File: config.mk
export PLATFORM = asap7
export DESIGN_NAME = vctr_stream_driver
export DESIGN_NICKNAME = d
export VERILOG_FILES = /design/src/rtl/vctr_drv_pkg.sv /design/src/rtl/vctr_drv_addr_gen.sv /design/src/rtl/vctr_stream_driver.sv
export SDC_FILE = /design/constraint.sdc
export NUM_CORES = 1
export LEC_CHECK = 0
export BUFFER_PORTS_ARGS = -buffer_cell BUFx3_ASAP7_75t_R
export CELL_PAD_IN_SITES_DETAIL_PLACEMENT = 1
export CELL_PAD_IN_SITES_GLOBAL_PLACEMENT = 1
export CORE_ASPECT_RATIO = 0.75
export CORE_MARGIN = 1
export CORE_UTILIZATION = 42
export CORNER = WC
export DETAILED_ROUTE_END_ITERATION = 7
export GPL_TIMING_DRIVEN = 0
export PLACE_DENSITY_LB_ADDON = 0.12
export SYNTH_ARGS = -nofsm -noshare
export SYNTH_HDL_FRONTEND = slang
export SYNTH_SLANG_ARGS = --single-unit
File: constraint.sdc
# times in ps, capacitances in fF
create_clock -name clk -period 699 [get_ports clk]
set_clock_uncertainty 5 [all_clocks]
set_input_delay 104.85 -clock clk [delete_from_list [all_inputs] [get_ports clk]]
set_output_delay 104.85 -clock clk [all_outputs]
set_load 1 [all_outputs]
File: src/rtl/vctr_drv_pkg.sv
// rtl/vctr_drv_pkg.sv - shared FSM state type and counter sizing for the vector stream driver
package vctr_drv_pkg;

    typedef enum logic [2:0] {
        IDLE,
        START,
        PUSH,
        WAIT_DONE,
        DRAIN,
        FINISH
    } state_t;

    function automatic int cnt_width(input int vector_length);
        return $clog2(2 * vector_length) + 1;
    endfunction

endpackage

File: src/rtl/vctr_drv_addr_gen.sv
// rtl/vctr_drv_addr_gen.sv - element index counter with split two-base address adder and last flag
module vctr_drv_addr_gen #(
    parameter int ADDR_WIDTH = 10,
    parameter int CNT_W      = 5,
    parameter int SPLIT      = 8,
    parameter int LAST       = 15
) (
    input  logic                  clk,
    input  logic                  rst,
    input  logic                  clr,
    input  logic                  inc,
    input  logic [ADDR_WIDTH-1:0] base_lo,
    input  logic [ADDR_WIDTH-1:0] base_hi,
    output logic [ADDR_WIDTH-1:0] addr,
    output logic                  last
);

    logic [CNT_W-1:0] idx;
    logic [CNT_W-1:0] off;
    logic             lo;

    always_ff @(posedge clk) begin
        if (rst || clr) begin
            idx <= '0;
        end else if (inc) begin
            idx <= idx + CNT_W'(1);
        end
    end

    // Indices below SPLIT address base_lo; the rest restart from base_hi.
    assign lo   = idx < CNT_W'(SPLIT);
    assign off  = lo ? idx : idx - CNT_W'(SPLIT);
    assign addr = (lo ? base_lo : base_hi) + ADDR_WIDTH'(off);
    assign last = idx == CNT_W'(LAST);

endmodule

File: src/rtl/vctr_stream_driver.sv
// rtl/vctr_stream_driver.sv - SRAM-to-accelerator vector stream initiator; watchdog under VCTR_DRV_TIMEOUT_EN
module vctr_stream_driver
    import vctr_drv_pkg::*;
#(
    parameter int DATA_WIDTH     = 16,
    parameter int VECTOR_LENGTH  = 8,
    parameter int ADDR_WIDTH     = 10,
    parameter int TIMEOUT_CYCLES = 1024
) (
    input  logic                  clk,
    input  logic                  rst,
    input  logic                  cmd_valid,
    output logic                  cmd_ready,
    input  logic [ADDR_WIDTH-1:0] cmd_base_a,
    input  logic [ADDR_WIDTH-1:0] cmd_base_b,
    input  logic [ADDR_WIDTH-1:0] cmd_base_out,
    output logic                  cmd_done,
    output logic                  err_timeout,
    output logic                  mem_rd_en,
    output logic [ADDR_WIDTH-1:0] mem_rd_addr,
    input  logic [DATA_WIDTH-1:0] mem_rd_data,
    output logic                  mem_wr_en,
    output logic [ADDR_WIDTH-1:0] mem_wr_addr,
    output logic [DATA_WIDTH-1:0] mem_wr_data,
    output logic                  acc_start,
    input  logic                  acc_idle,
    input  logic                  acc_ready,
    input  logic                  acc_done,
    output logic                  acc_data_in_en,
    output logic [DATA_WIDTH-1:0] acc_data_in,
    output logic                  acc_data_out_en,
    input  logic [DATA_WIDTH-1:0] acc_data_out
);

    localparam int              CW        = cnt_width(VECTOR_LENGTH);
    localparam logic [CW-1:0]   PUSH_LAST = CW'(2 * VECTOR_LENGTH - 1);
    localparam logic [CW-1:0]   POP_LAST  = CW'(VECTOR_LENGTH - 1);

    state_t                state;
    logic [ADDR_WIDTH-1:0] base_a, base_b, base_out;
    logic [CW-1:0]         cnt;
    logic                  started, rd_pend, rd_all, hold_vld, wr_en_q;
    logic [DATA_WIDTH-1:0] hold_data;
    logic                  accept, rd_issue, push, rd_last, wr_last, timeout_fire;
    logic [ADDR_WIDTH-1:0] rd_addr, wr_addr;

    assign accept   = (state == IDLE) && cmd_valid && cmd_ready;
    // A read whose data arrives while acc_ready is low is parked in hold_data;
    // no new read is issued until it has been pushed, so one entry suffices.
    assign rd_issue = (state == PUSH) && acc_ready && !rd_all;
    assign push     = (state == PUSH) && acc_ready && (rd_pend || hold_vld);

    assign mem_rd_en      = rd_issue;
    assign mem_rd_addr    = rd_issue ? rd_addr : '0;
    assign acc_data_in_en = push;
    assign acc_data_in    = push ? (hold_vld ? hold_data : mem_rd_data) : '0;
    assign mem_wr_en      = wr_en_q;
    assign mem_wr_addr    = wr_en_q ? wr_addr : '0;
    assign mem_wr_data    = wr_en_q ? acc_data_out : '0;

    vctr_drv_addr_gen #(
        .ADDR_WIDTH (ADDR_WIDTH),
        .CNT_W      (CW),
        .SPLIT      (VECTOR_LENGTH),
        .LAST       (2 * VECTOR_LENGTH - 1)
    ) u_rd_gen (
        .clk     (clk),
        .rst     (rst),
        .clr     (accept),
        .inc     (rd_issue),
        .base_lo (base_a),
        .base_hi (base_b),
        .addr    (rd_addr),
        .last    (rd_last)
    );

    vctr_drv_addr_gen #(
        .ADDR_WIDTH (ADDR_WIDTH),
        .CNT_W      (CW),
        .SPLIT      (VECTOR_LENGTH),
        .LAST       (VECTOR_LENGTH - 1)
    ) u_wr_gen (
        .clk     (clk),
        .rst     (rst),
        .clr     (accept),
        .inc     (wr_en_q),
        .base_lo (base_out),
        .base_hi (base_out),
        .addr    (wr_addr),
        .last    (wr_last)
    );

    always_ff @(posedge clk) begin
        if (rst) begin
            state           <= IDLE;
            cmd_ready       <= 1'b1;
            cmd_done        <= 1'b0;
            acc_start       <= 1'b0;
            acc_data_out_en <= 1'b0;
            wr_en_q         <= 1'b0;
            started         <= 1'b0;
            rd_pend         <= 1'b0;
            rd_all          <= 1'b0;
            hold_vld        <= 1'b0;
            hold_data       <= '0;
            cnt             <= '0;
            base_a          <= '0;
            base_b          <= '0;
            base_out        <= '0;
        end else begin
            cmd_done  <= 1'b0;
            acc_start <= 1'b0;
            wr_en_q   <= acc_data_out_en;
            rd_pend   <= rd_issue;
            if (rd_issue && rd_last) begin
                rd_all <= 1'b1;
            end
            if (rd_pend && !push) begin
                hold_vld  <= 1'b1;
                hold_data <= mem_rd_data;
            end else if (push && hold_vld) begin
                hold_vld <= 1'b0;
            end

            case (state)
                IDLE: begin
                    if (accept) begin
                        base_a    <= cmd_base_a;
                        base_b    <= cmd_base_b;
                        base_out  <= cmd_base_out;
                        cmd_ready <= 1'b0;
                        started   <= 1'b0;
                        rd_all    <= 1'b0;
                        cnt       <= '0;
                        state     <= START;
                    end
                end
                START: begin
                    if (!started) begin
                        if (acc_idle) begin
                            acc_start <= 1'b1;
                            started   <= 1'b1;
                        end
                    end else if (acc_ready) begin
                        cnt   <= '0;
                        state <= PUSH;
                    end
                end
                PUSH: begin
                    if (push) begin
                        if (cnt == PUSH_LAST) begin
                            cnt   <= '0;
                            state <= WAIT_DONE;
                        end else begin
                            cnt <= cnt + CW'(1);
                        end
                    end
                end
                WAIT_DONE: begin
                    if (acc_done) begin
                        acc_data_out_en <= 1'b1;
                        cnt             <= '0;
                        state           <= DRAIN;
                    end
                end
                DRAIN: begin
                    if (acc_data_out_en) begin
                        if (cnt == POP_LAST) begin
                            acc_data_out_en <= 1'b0;
                        end
                        cnt <= cnt + CW'(1);
                    end
                    if (wr_en_q && wr_last) begin
                        cmd_done <= 1'b1;
                        state    <= FINISH;
                    end
                end
                FINISH: begin
                    cmd_ready <= 1'b1;
                    state     <= IDLE;
                end
                default: state <= IDLE;
            endcase

            if (timeout_fire) begin
                state           <= IDLE;
                cmd_ready       <= 1'b1;
                cmd_done        <= 1'b1;
                acc_start       <= 1'b0;
                acc_data_out_en <= 1'b0;
                wr_en_q         <= 1'b0;
            end
        end
    end

`ifdef VCTR_DRV_TIMEOUT_EN
    localparam int TW = $clog2(TIMEOUT_CYCLES + 1);

    state_t        last_state;
    logic [TW-1:0] tcnt, age;
    logic          watched;

    // age is the number of cycles already spent in the current state.
    assign watched      = (state == START) || (state == WAIT_DONE) || (state == DRAIN);
    assign age          = (state != last_state) ? '0 : tcnt;
    assign timeout_fire = watched && (age == TW'(TIMEOUT_CYCLES - 1));

    always_ff @(posedge clk) begin
        if (rst) begin
            last_state  <= IDLE;
            tcnt        <= '0;
            err_timeout <= 1'b0;
        end else begin
            last_state <= state;
            tcnt       <= watched ? age + TW'(1) : '0;
            if (timeout_fire) begin
                err_timeout <= 1'b1;
            end else if (accept) begin
                err_timeout <= 1'b0;
            end
        end
    end
`else
    assign timeout_fire = 1'b0;
    assign err_timeout  = 1'b0;
`endif

endmodule
==> results of run 1 <==
## sequential cells by signal, summed over array words and instances (netlist names)
register / count
base_b: 10
u_rd_gen.idx: 5
hold_vld: 1
state: 3
base_out: 10
cmd_done: 1
acc_start: 1
cnt: 5
hold_data: 16
started: 1
base_a: 10
u_wr_gen.idx: 5
cmd_ready: 1
rd_all: 1
acc_data_out_en: 1
mem_wr_en: 1
rd_pend: 1
## timing repair
action,in CTS,in global routing
endpoints found under the setup margin,6,9
gates resized for setup,4,6
pin swaps,9,10
setup buffers,15,6
## metal layers
layer,wire [microns],track usage,vias to the layer above,part of all wire
M2,641,0.209,2750,0.41
M7,0,0,-,0
M6,0,0,0,0
M1,-,-,2111,-
M3,715,0.172,234,0.46
M5,61,0.0258,0,0.039
M4,126,0.0346,86,0.082
## final timing paths
path	endpoint	slack, ps	cells after the start
setup reg to reg	cnt[2]	186	7
hold reg to reg	rd_all	76	1
setup / recovery	mem_rd_addr[7]	3	9
hold / removal	cnt[1]	47	2
## cells in the final DEF, fill, tap and decap left out, types with 4 or more instances in the layout
cell	instances
AND2x2_ASAP7_75t_R	30
AND3x1_ASAP7_75t_R	26
AND4x1_ASAP7_75t_R	4
AO21x1_ASAP7_75t_R	22
AOI21x1_ASAP7_75t_R	5
BUFx2_ASAP7_75t_R	112
BUFx3_ASAP7_75t_R	130
BUFx4_ASAP7_75t_R	9
BUFx6f_ASAP7_75t_R	4
DFFHQNx1_ASAP7_75t_R	72
INVx1_ASAP7_75t_R	34
NAND2x1_ASAP7_75t_R	75
NOR2x1_ASAP7_75t_R	11
OA211x2_ASAP7_75t_R	70
OA21x2_ASAP7_75t_R	11
OAI21x1_ASAP7_75t_R	7
OR2x2_ASAP7_75t_R	9
OR3x1_ASAP7_75t_R	18
OR4x1_ASAP7_75t_R	6
XNOR2x2_ASAP7_75t_R	8
XOR2x2_ASAP7_75t_R	8
## per-stage QoR
stage	std cells	utilization	power, mW
floorplan	548	-	0.262
CTS	782	0.542	0.352
detailed placement	751	0.521	0.287
global route	788	0.545	0.366
finish	788	0.545	0.352
global placement	751	0.521	0.285
## worst reg2reg max path, stage delays in order (launching register included)
cell,delay [ps]
DFFHQNx1_ASAP7_75t_R,118
INVx1_ASAP7_75t_R,57
OA211x2_ASAP7_75t_R,74
AO32x1_ASAP7_75t_R,66
OR3x1_ASAP7_75t_R,63
OR3x1_ASAP7_75t_R,50
AO221x1_ASAP7_75t_R,46
INVx1_ASAP7_75t_R,15
## power by group through the flow
stage                     logic (mW)  registers (mW)  clock network (mW)
after floorplan                0.116           0.145                   0
after global placement         0.137           0.148                   0
after detailed placement       0.139           0.148                   0
after CTS                      0.141           0.144              0.0675
after global routing           0.150           0.145              0.0708
final                          0.142           0.144              0.0660
## final cells by class
type	instances	area (sq um)
Inverter	38	1.74
Tap cell	78	2.27
Clock inverter	1	0.0729
Clock buffer	15	1.66
Sequential cell	73	21.3
Tie cell	1	0.0437
Timing Repair Buffer	146	12.7
Buffer	97	7.22
Fill cell	1137	68.8
Multi-Input combinational cell	339	35.5
## logic make-up (layout without fill, tap and decap cells)
kind of cell | after synthesis | in the layout | synth area share
simple gates | 186 | 186 | 0.256
buf+inv | 135 | 297 | 0.135
compound gates | 131 | 131 | 0.229
flops | 73 | 73 | 0.324
xor+xnor | 16 | 16 | 0.0391
fa+ha+maj | 6 | 6 | 0.0153
other cells | 1 | 1 | 0.000666
==> results by stage, run 1 <==
Clock network:
- Clock tree synthesis inserted a total of 9 buffers.
- Counting every sink on the clock net gives between 70 and 80.
- After clock tree synthesis, the clock-pin slew on the worst setup and hold paths is 34 ps.
- The deepest level of the CTS H-tree is 3.
- TritonCTS built the clock tree.
- The latest clock arrival within the worst-skew pair is 93 ps.
- The root buffer cell chosen for the clock tree is BUFx4_ASAP7_75t_R.
- The clock passes through at most 2 buffers.
- The number of buffers inserted for hold repair after clock tree synthesis is 0.

Place:
- In this run the cell area measured after placement is roughly 79 sq um.
- The routability congestion estimate from global placement is 0.558.
- The post-detailed-placement half-perimeter wirelength is 1.19 mm.
- The total of buffers placed on input and output ports is approximately 130.
- The worst slack after detailed placement is 65.2 ps.

Setup path:
- The type of the setup path with the least slack is reg -> out.
- In this design, the stage delay of the slowest critical-path cell is 104 ps.
- Traced cell by cell, the critical path runs through BUFx3, INVx3, OR4x1, OA211x2, OR4x1, AO21x1, XOR2x2, AND2x4, BUFx6f.
- Data arrives at the worst endpoint at 586 ps.
- Among all stages on the critical path, the largest delay is contributed by DFFHQNx2_ASAP7_75t_R.
- The cell family contributing the most delay on the critical path is simple AND/OR/NAND/NOR gates.
- The launch point of the critical path is u_rd_gen.idx[4].
- Counting stages on the worst path, the most repeated cell is OR4x1_ASAP7_75t_R.
- The buffer and inverter count on the worst path is 3.
- STA classifies the critical path startpoint as a flop.
- The kind of end point of the critical path is a primary output.
- At the worst endpoint, the required time is 589 ps.
- The launch instance of the worst register-to-register path is state[0].
- Of all nets on the critical path, the largest fanout is 5.

Synth:
- The synthesized instance count is 548.
- The synthesized netlist occupies a cell area of 65.7 sq um.
- In this run, synthesis produced a sequential element count of 73.
- The distinct cell type count of the synthesized netlist is 37.
- Among all flip-flop cells after synthesis, the most frequent one is DFFHQNx1_ASAP7_75t_R.
- After synthesis, the most frequently instantiated cells are BUFx2_ASAP7_75t_R, NAND2x1_ASAP7_75t_R, DFFHQNx1_ASAP7_75t_R.
- By area the synthesized netlist is led by DFFHQNx1_ASAP7_75t_R, OA211x2_ASAP7_75t_R, BUFx2_ASAP7_75t_R, NAND2x1_ASAP7_75t_R, AND2x2_ASAP7_75t_R.
- DFFHQNx1_ASAP7_75t_R takes more of the synthesized area than any other cell.
- The average cell area after synthesis is 0.120 sq um.
- The share of the Yosys chip area taken by registers is 0.324.
- The async set-or-reset flop fraction in the synthesized netlist is 0.
- When the netlist entered floorplanning its net count stood at between 600 and 700.
- The most used standard cell by instance count after synthesis is BUFx2_ASAP7_75t_R.
- The share of synthesized area in the top cell type comes to 0.324.
- For this run, the number of Yosys warnings is 1.

Power and ir drop:
- Of the total power, registers draw 0.408.
- The share of total power dissipated in the clock network is 0.188.
- The worst-case IR drop observed on VDD is 1.44 mV.
- The internal power is 0.237 mW.
- The areal power density over the cells is 4260 nW/um^2.
- Of the total power, the share spent switching nets is 0.321.
- The net switching power is 0.113 mW.
- The combinational share of power is 0.404.
- In this run the static leakage power is between 1000 and 1500 nW.

Cells and area:
- In the final layout, the share of cells above drive strength 1 is 0.583.
- The area added between synthesis and finish is 25.6%.
- The layout net count is 776.
- The number of diodes added for antenna fixing is 0.
- The post-route cell area is 82.5 sq um.

Hold path:
- The worst hold path class is in -> reg.
- The critical hold path startpoint is rst.

Timing:
- In this run the tightest slew margin relative to its limit is 0.651.
- The final-layout setup total negative slack is 0 ps.
- Setup repair after global routing could not meet its margin everywhere.
- In the finished design, the share of the clock period the worst path needs comes to 0.996.
- On the final layout, the worst hold slack is ~47 ps.
- The final worst slack is 3.13 ps.
- After layout, the minimum clock period comes to 696 ps.
- The number of setup violations in the final report is 0.
- The maximum clock frequency is 1440 MHz.
- At the pin with the least slew margin, the transition time is between 100 and 150 ps.
- The count of final max-slew check failures is 0.
- The number of hold violations in the final report came to 0.

Floorplan:
- The total I/O pin count is 128.
- Measured along the x axis, the die boundary spans around 16 microns.
- The die span in y is ~13 microns.
- The area enclosed by the die boundary is 211 sq um.
- The initial standard-cell utilization of the core is 0.434.
- The core region area is 151 sq um.
- The number of rows created at floorplan is 39.

Global routing:
- Entering global routing, the biggest net connects 12 pins.
- The via count of the first global-routing pass was 5181.
- In the global route stage, overall resource usage came out at 0.0900.
- After global routing the overflow that remains totals 0.
- The first-pass GRT wire length is between 2 and 2.5 mm.

Drt:
- The number of nets with antenna violations after routing is 0.
- After the first detailed-routing iteration, the DRC count stood at between 70 and 80.
- The detailed-route wire length per cell is 1.96 microns.
- The detailed-route DRC error count is 0.
- Across all layers, the routed design uses 5181 vias.
- Before antenna repair, the detailed router went through 2 iterations.
- The wire length after detailed routing is roughly 1.5 mm.
- After detailed routing, the number of vias per cell comes to about 6.6.

Run:
- The tool flagged a number of max-cap violations equal to 0.

Run status:
- The flow ran to the end, and the final reports show no timing, DRC or antenna violations.
(Power assumes the default switching activity.)
==> run 2: changes to the inputs <==
ABC_AREA = 1   (was default)
==> results by stage, run 2 <==
Cells and area:
- The post-route cell area came to 84.3 sq um (+2.2%).
- The area added between synthesis and finish is 22.0%.
- In the layout the commonest cells are BUFx3_ASAP7_75t_R, DFFHQNx1_ASAP7_75t_R, NAND2x1_ASAP7_75t_R.
- Leaving out fill and tap cells, the most frequent cell in the layout is BUFx3_ASAP7_75t_R.
- The proportion of layout cells with a drive suffix above 1 is 0.435 (-0.148).
- The fill cell instance count of the final layout is 1232 (+8.4%).
- The number of diodes added for antenna fixing is 0 (unchanged).
- The layout net count is 810 (+4.4%).
- Counting flops per register, the top entry is hold_data.
- The number of flip-flops in the largest register came to 16 (unchanged).

Run status:
- The flow ran to the end, and the final reports show no timing, DRC or antenna violations.

Setup path:
- The launch instance of the worst register-to-register path is state[0].
- The critical path goes through BUFx3, AOI21x1, INVx1, AOI21x1, FAx1, OAI21x1, AOI21x1, XOR2x2, NOR2x1, BUFx3.
- The minimum setup slack among reg-to-reg paths was 200 ps (+14 ps).
- The endpoint identified for the worst register-to-register timing path is cnt[3].
- The peak per-stage delay on the critical path is 104 ps (about the same).
- By instance count, the cell type seen most on the critical path is AOI21x1_ASAP7_75t_R.
- The type of the setup path with the least slack is reg -> out.
- The kind of end point of the critical path is a primary output.
- The buffer and inverter count on the worst path was 3 (unchanged).
- The number of logic stages on the critical path including buffering came to 10 (+1).
- The data arrival time of the critical path is 558 ps (-28 ps).
- The worst setup path is launched from a flop.
- The top fanout value on the critical path is 10 (+5).
- The required time at the endpoint of the critical path is 589 ps (about the same).
- The cell class contributing the biggest share of worst-path delay is compound AO/OA/AOI/OAI gates.
- The largest individual stage delay along the critical path comes from the cell DFFHQNx1_ASAP7_75t_R.
- The depth of the most critical reg-to-reg path was 8 (+1).

Clock network:
- The clock-pin transition on the worst setup and hold timing paths is 38 ps (+5 ps).
- The number of buffers inserted for hold repair after clock tree synthesis is 0 (unchanged).
- The clock sink count is 73 (unchanged).
- The clock buffer count from CTS is 9 (unchanged).
- The latest clock arrival within the worst-skew pair came to 95 ps (about the same).
- The maximum clock insertion buffer count came to 2 (unchanged).
- The CTS tree is done.
- The tree is rooted in a BUFx4_ASAP7_75t_R.
- The deepest level of the CTS H-tree is 3 (unchanged).

Power and ir drop:
- The areal power density over the cells is 4090 nW/um^2 (-4.1%).
- The peak supply drop was 1.47 mV (+1.7%).
- The leakage power came to 1230 nW (-6.3%).

Floorplan:
- The die span in y is 13.1 microns (+2.2%).
- The core region area was 159 sq um (+5.3%).
- The number of rows created at floorplan is 40 (+2.6%).
- The total I/O pin count came to 128 (unchanged).
- The initial standard-cell utilization of the core was 0.434 (about the same).
- The area enclosed by the die boundary came to 220 sq um (+4.4%).
- The die width is 16.8 microns (+2.2%).

Global routing:
- The largest net degree at the start of global routing is 13 (+1).
- The first-pass GRT wire length is 2.72 mm (+11%).
- The overall global routing resource usage is 0.0976 (+0.00757).
- The via count of the first global-routing pass is 5459 (+5.4%).
- The total congestion overflow was 0 (unchanged).

Synth:
- The most used standard cell by instance count after synthesis is DFFHQNx1_ASAP7_75t_R.
- Ranked by total cell area, the synthesized netlist is headed by DFFHQNx1_ASAP7_75t_R, NAND2x1_ASAP7_75t_R, NOR2x1_ASAP7_75t_R, OA21x2_ASAP7_75t_R, AOI21x1_ASAP7_75t_R.
- The average cell area after synthesis came to 0.115 sq um (-3.9%).
- The top cell type's share of synthesized area came to 0.308 (-0.0159).
- The total standard cell area after synthesis is 69.1 sq um (+5.2%).
- By area, the combinational part of the netlist is dominated by simple AND/OR/NAND/NOR gates.
- The number of nets in the synthesized netlist was 671 (+8.4%).
- The synthesized-area fraction occupied by ao, oa, aoi and oai cells is 0.257 (+0.0274).
- The cell taking the most area after synthesis is DFFHQNx1_ASAP7_75t_R.
- The flip-flop and latch count after synthesis is 73 (unchanged).
- The distinct cell type count of the synthesized netlist is 32 (-14%).
- The Yosys warning count is 1 (unchanged).
- Ranked by instance count, the synthesized netlist is headed by DFFHQNx1_ASAP7_75t_R, NAND2x1_ASAP7_75t_R, INVx1_ASAP7_75t_R.
- The post-synthesis adder-cell area fraction is 0.00887 (-0.00645).
- The commonest register cell after synthesis is DFFHQNx1_ASAP7_75t_R.
- The xor/xnor cell area share of the yosys netlist is 0.0139 (-0.0251).
- The area fraction in and, or, nand and nor cells after synthesis was 0.300 (+0.0438).
- The synthesized instance count was 600 (+9.5%).
- The async set-or-reset flop fraction in the synthesized netlist is 0 (unchanged).
- The sequential share of the synthesized area was 0.308 (-0.0159).

Timing:
- The headroom to the max-slew limit came to 0.614 (-0.0370).
- The pin slew with the least headroom to its limit is 123 ps (+11.8 ps).
- Setup repair after global routing left no endpoint under its margin.
- The maximum clock frequency came to 1500 MHz (+4.2%).
- The count of final max-slew check failures came to 0 (unchanged).
- The number of hold violations in the final report came to 0 (unchanged).
- The post-layout minimum cycle time was 668 ps (-28.2 ps).
- The final-layout setup total negative slack is 0 ps (unchanged).
- The post-route fraction of the period consumed by the critical path is 0.955 (-0.0403).
- The number of setup violations in the final report was 0 (unchanged).

Hold path:
- The hold-critical path depth is 2 (unchanged).
- The worst hold path begins at acc_idle.
- The worst hold path class is in -> reg.
- For hold timing, the worst endpoint is acc_start.

Drt:
- The per-cell via count in the routed design came to 6.58 (about the same).
- The total iterations of the first detailed-routing run is 3 (+1).
- The M2 wire length was 739 microns (+15%).
- The count of vias placed by the detailed router is 5420 (+4.6%).
- The detailed-route DRC error count is 0 (unchanged).
- The wire length after detailed routing is 1.71 mm (+11%).
- The wire length on M4 is 154 microns (+22%).
- The number of nets with antenna violations after routing is 0 (unchanged).
- The M3 layer wire length in the routed design was 770 microns (+7.7%).
- The number of DRC markers in iteration 0 was 88 (+17%).
- The detailed-route wire length per cell is 2.08 microns (+6.0%).

Place:
- The post-detailed-placement half-perimeter wirelength was 1.38 mm (+15%).
- The routability congestion estimate from global placement came to 0.545 (-2.2%).
- The instance area after placement is 82.4 sq um (+4.5%).
- The total of buffers placed on input and output ports is 126 (+0.80%).

Run:
- The number of max-cap violations is 0 (unchanged).
run 2: cell count changes after synthesis, sizes merged, moves of 17 or more:
cell,change
NOR2,+50
OA211,-42
AOI21,+30
OA21,+33
INV,+31
BUF,-37
OAI21,+17
run 2: through the flow:
stage / cells / hold WS [ps] / setup WS (ps) / power, mW / utilization
after global placement: 806 / 78.5 / 113 / 0.283 / 0.518
after floorplan: 600 / 75.2 / 169 / 0.260 / -
after CTS: 823 / 29.3 / 13.3 / 0.347 / 0.528
after detailed placement: 806 / 79.3 / 106 / 0.286 / 0.518
final: 824 / 30.5 / 31.3 / 0.345 / 0.529
after global routing: 824 / 23.5 / 3.34 / 0.358 / 0.529
run 2: cell type report:
class | instances | area (sq um) | area share
Clock inverter | 4 | 0.321 | 0.00381
Timing Repair Buffer | 128 | 11.2 | 0.133
Sequential cell | 73 | 21.3 | 0.253
Buffer | 60 | 4.61 | 0.0547
Multi-Input combinational cell | 397 | 40.0 | 0.475
Inverter | 69 | 3.21 | 0.0381
Tie cell | 1 | 0.0437 | 0.000519
Tap cell | 80 | 2.33 | 0.0277
Clock buffer | 12 | 1.27 | 0.0151
run 2: how the worst max path moves through the flow:
stage	endpoint	slack, ps	startpoint
5_1_grt	mem_rd_addr[4]	3	u_rd_gen.idx[4]
3_3_place_gp	mem_rd_addr[4]	113	u_rd_gen.idx[4]
6_report	mem_rd_addr[4]	31	u_rd_gen.idx[4]
2_1_floorplan	mem_rd_addr[4]	169	u_rd_gen.idx[4]
3_5_place_dp	mem_rd_addr[4]	106	u_rd_gen.idx[4]
4_1_cts	mem_rd_addr[4]	13	u_rd_gen.idx[3]
run 2: kinds of logic after synthesis:
family | after synthesis
and+or+nand+nor | 223
other | 1
adders and majority gates | 3
buffers and inverters | 129
DFF | 73
AOI/OAI and AO/OA | 165
xor gates and xnor gates | 6
run 2: where the power goes:
part           switching, mW  internal, mW  total, mW
clock network         0.0361        0.0271     0.0632
logic                 0.0747        0.0649      0.141
registers             0.0137         0.127      0.141
total                  0.124         0.219      0.345
run 2: routing by layer:
| layer | share of wire | global-route usage | vias to the layer above |
|---|---|---|---|
| M4 | 0.090 | 0.0363 | 59 |
| M3 | 0.45 | 0.190 | 252 |
| M6 | 0 | 0 | 0 |
| M1 | - | - | 2200 |
| M2 | 0.43 | 0.229 | 2909 |
| M5 | 0.027 | 0.0207 | 0 |
| M7 | 0 | 0 | - |
run 2: timing repair:
item / CTS / global route
endpoints found under the setup margin: 1 / 1
setup buffers: 1 / 1
pin swaps: 0 / 1
endpoints found under the hold margin: 0 / 0
gates resized for setup: 0 / 4
run 2: worst reg2reg max path: cells and delay by family, from the launching register on:
kind,cells,stage delay (ps)
AOI/OAI and AO/OA,1,19
DFF,1,112
buffers and inverters,2,88
and+or+nand+nor,5,254
==> run 3: changes to the inputs <==
CORE_MARGIN = default   (was 1)
CORE_UTILIZATION = 25   (was 42)
==> results by stage, run 3 (synthesis gave the netlist of run 2 again) <==
Cells and area:
- The proportion of layout cells with a drive suffix above 1 is 0.433 (-0.00229).
- The number of flip-flops in the largest register is 16 (unchanged).
- The number of diodes added for antenna fixing is 0 (unchanged).
- The post-route cell area was 85.5 sq um (+1.4%).
- The layout net count is 809 (-0.12%).
- From synthesis to final layout, the design area changed by 23.7%.
- In the layout the commonest cells are BUFx3_ASAP7_75t_R, DFFHQNx1_ASAP7_75t_R, NAND2x1_ASAP7_75t_R.
- The largest register by flop count is hold_data.
- The commonest non-fill, non-tap cell in the layout is BUFx3_ASAP7_75t_R.
- The number of standard cells in the final layout excluding fillers is 847 (+2.8%).

Timing:
- The count of final max-slew check failures was 0 (unchanged).
- The number of setup violations in the final report is 0 (unchanged).
- The final-layout setup total negative slack is 0 ps (unchanged).
- Setup repair after global routing left no endpoint under its margin.
- The pin slew with the least headroom to its limit is 129 ps (+5.75 ps).
- The maximum clock frequency was 1490 MHz (-0.21%).
- The post-layout minimum cycle time is 669 ps (+1.42 ps).
- The post-route fraction of the period consumed by the critical path is 0.957 (+0.00203).
- The headroom to the max-slew limit is 0.596 (-0.0180).
- The number of hold violations in the final report was 0 (unchanged).

Run status:
- The flow ran to the end, and the final reports show no timing, DRC or antenna violations.

Setup path:
- The endpoint of the lowest-slack register-to-register path is cnt[3].
- The top fanout value on the critical path is 10 (unchanged).
- The data arrival time of the critical path is 559 ps (about the same).
- The critical path starts at u_rd_gen.idx[4].
- The startpoint identified for the worst register-to-register timing path is state[0].
- The kind of end point of the critical path is a primary output.
- The required time at the endpoint of the critical path came to 589 ps (about the same).
- The most critical setup path has its endpoint at mem_rd_addr[4].
- The depth of the most critical reg-to-reg path was 8 (unchanged).
- The worst setup path is of the reg -> out kind.
- The minimum setup slack among reg-to-reg paths is 194 ps (-6 ps).
- The launching element type of the critical path is a flop.

Clock network:
- The clock sink count came to 73 (unchanged).
- The latest clock arrival within the worst-skew pair came to 94 ps (about the same).
- The cell chosen for the clock root is BUFx4_ASAP7_75t_R.
- The clock buffer count from CTS came to 9 (unchanged).
- The clock-pin transition on the worst setup and hold timing paths came to 36 ps (-2 ps).
- TritonCTS built the clock tree.
- The maximum clock insertion buffer count came to 2 (unchanged).
- The number of buffers inserted for hold repair after clock tree synthesis is 0 (unchanged).
- The deepest level of the CTS H-tree is 3 (unchanged).

Power and ir drop:
- The peak supply drop is 1.07 mV (-27%).
- The leakage power is 1240 nW (+0.97%).
- The areal power density over the cells is 4260 nW/um^2 (+4.0%).

Drt:
- The total iterations of the first detailed-routing run came to 2 (-1).
- The detailed-route wire length per cell was 2.17 microns (+4.3%).
- The wire length after detailed routing is 1.84 mm (+7.2%).
- The detailed-route DRC error count is 0 (unchanged).
- The M3 layer wire length in the routed design is 805 microns (+4.5%).
- The wire length on M4 came to 116 microns (-25%).
- The count of vias placed by the detailed router is 5458 (+0.70%).
- The M2 wire length was 859 microns (+16%).
- The per-cell via count in the routed design came to 6.44 (-2.0%).
- The number of nets with antenna violations after routing is 0 (unchanged).
- The number of DRC markers in iteration 0 is 93 (+5.7%).

Place:
- The total of buffers placed on input and output ports is 126 (unchanged).
- The cell count after placement is 832 (+3.2%).
- The routability congestion estimate from global placement is 0.541 (-0.88%).
- The post-detailed-placement half-perimeter wirelength was 1.46 mm (+5.6%).
- The instance area after placement was 83.2 sq um (+0.92%).

Global routing:
- The first-pass GRT wire length is 2.85 mm (+4.9%).
- The total congestion overflow came to 0 (unchanged).
- The via count of the first global-routing pass is 5430 (-0.53%).
- The largest net degree at the start of global routing came to 12 (-1).
- After global routing, the most crowded layer is M2.
- The M4 usage is 0.0236 (-0.0126).
- The overall global routing resource usage is 0.0654 (-0.0322).
- The global-route track usage on M2 is 0.158 (-0.0703).
- The routing usage on M3 is 0.122 (-0.0683).

Floorplan:
- The core region area is 274 sq um (+72%).
- The initial standard-cell utilization of the core was 0.252 (-0.181).
- The die width is 21.2 microns (+26%).
- The die span in y is 16.4 microns (+25%).
- The number of rows created at floorplan is 53 (+33%).
- The total I/O pin count came to 128 (unchanged).
- The area enclosed by the die boundary is 347 sq um (+58%).

Hold path:
- The worst hold path class is in -> reg.

Run:
- The number of max-cap violations is 0 (unchanged).
## run 3: changes by cell type in the layout (fill, tap and decap cells not counted), sizes merged
cell,change
INV,-4
BUF,+1
## run 3: final cells by class
cell class                      instances  area, sq um
Buffer                                 60         4.61
Sequential cell                        73         21.3
Timing Repair Buffer                  127         11.1
Tie cell                                1       0.0437
Inverter                               69         3.21
Tap cell                              106         3.09
Multi-Input combinational cell        397         40.0
Fill cell                            1599          188
Clock buffer                           14         2.10
## run 3: worst max-delay path: stages, from the launching register on
cell and delay, ps:
DFFHQNx1_ASAP7_75t_R 102, BUFx3_ASAP7_75t_R 61, AOI21x1_ASAP7_75t_R 36, INVx1_ASAP7_75t_R 23
AOI21x1_ASAP7_75t_R 33, FAx1_ASAP7_75t_R 55, OAI21x1_ASAP7_75t_R 33, AOI21x1_ASAP7_75t_R 20
XOR2x2_ASAP7_75t_R 55, NOR2x1_ASAP7_75t_R 14, BUFx3_ASAP7_75t_R 30
## run 3: worst min-delay path by stage
stage,from,endpoint,slack [ps],cells after the start
global placement,started,started,79,1
finish,acc_idle,acc_start,28,2
floorplan,started,started,75,1
global route,acc_idle,acc_start,19,2
CTS,acc_idle,acc_start,24,2
detailed placement,started,started,79,1
## run 3: metrics by stage
| step | setup WS (ps) | utilization | power [mW] | hold slack, ps |
|---|---|---|---|---|
| finish | 29.9 | 0.312 | 0.364 | 27.6 |
| global route | 0.941 | 0.312 | 0.378 | 18.8 |
| CTS | 6.94 | 0.312 | 0.367 | 24.0 |
| detailed placement | 100 | 0.304 | 0.288 | 79.5 |
| global placement | 103 | 0.304 | 0.287 | 78.8 |
| floorplan | 169 | - | 0.260 | 75.2 |
## run 3: what timing repair did
action | in CTS | in global routing
hold endpoints to repair | 0 | 0
pin swaps | 0 | 2
setup buffers | 0 | 1
setup endpoints to repair | 1 | 1
gates resized for setup | 1 | 3
## run 3: power breakdown
group / switching (mW) / internal, mW / leakage, nW / total, mW
combinational: 0.0762 / 0.0650 / 1010 / 0.142
sequential: 0.0135 / 0.127 / 193 / 0.141
clock: 0.0351 / 0.0457 / 39.4 / 0.0808
## run 3: metal layers
| layer | vias to the layer above | share of wire |
|---|---|---|
| M6 | 0 | 0 |
| M3 | 211 | 0.44 |
| M5 | 0 | 0.029 |
| M1 | 2196 | - |
| M7 | - | 0 |
| M2 | 2984 | 0.47 |
| M4 | 67 | 0.063 |
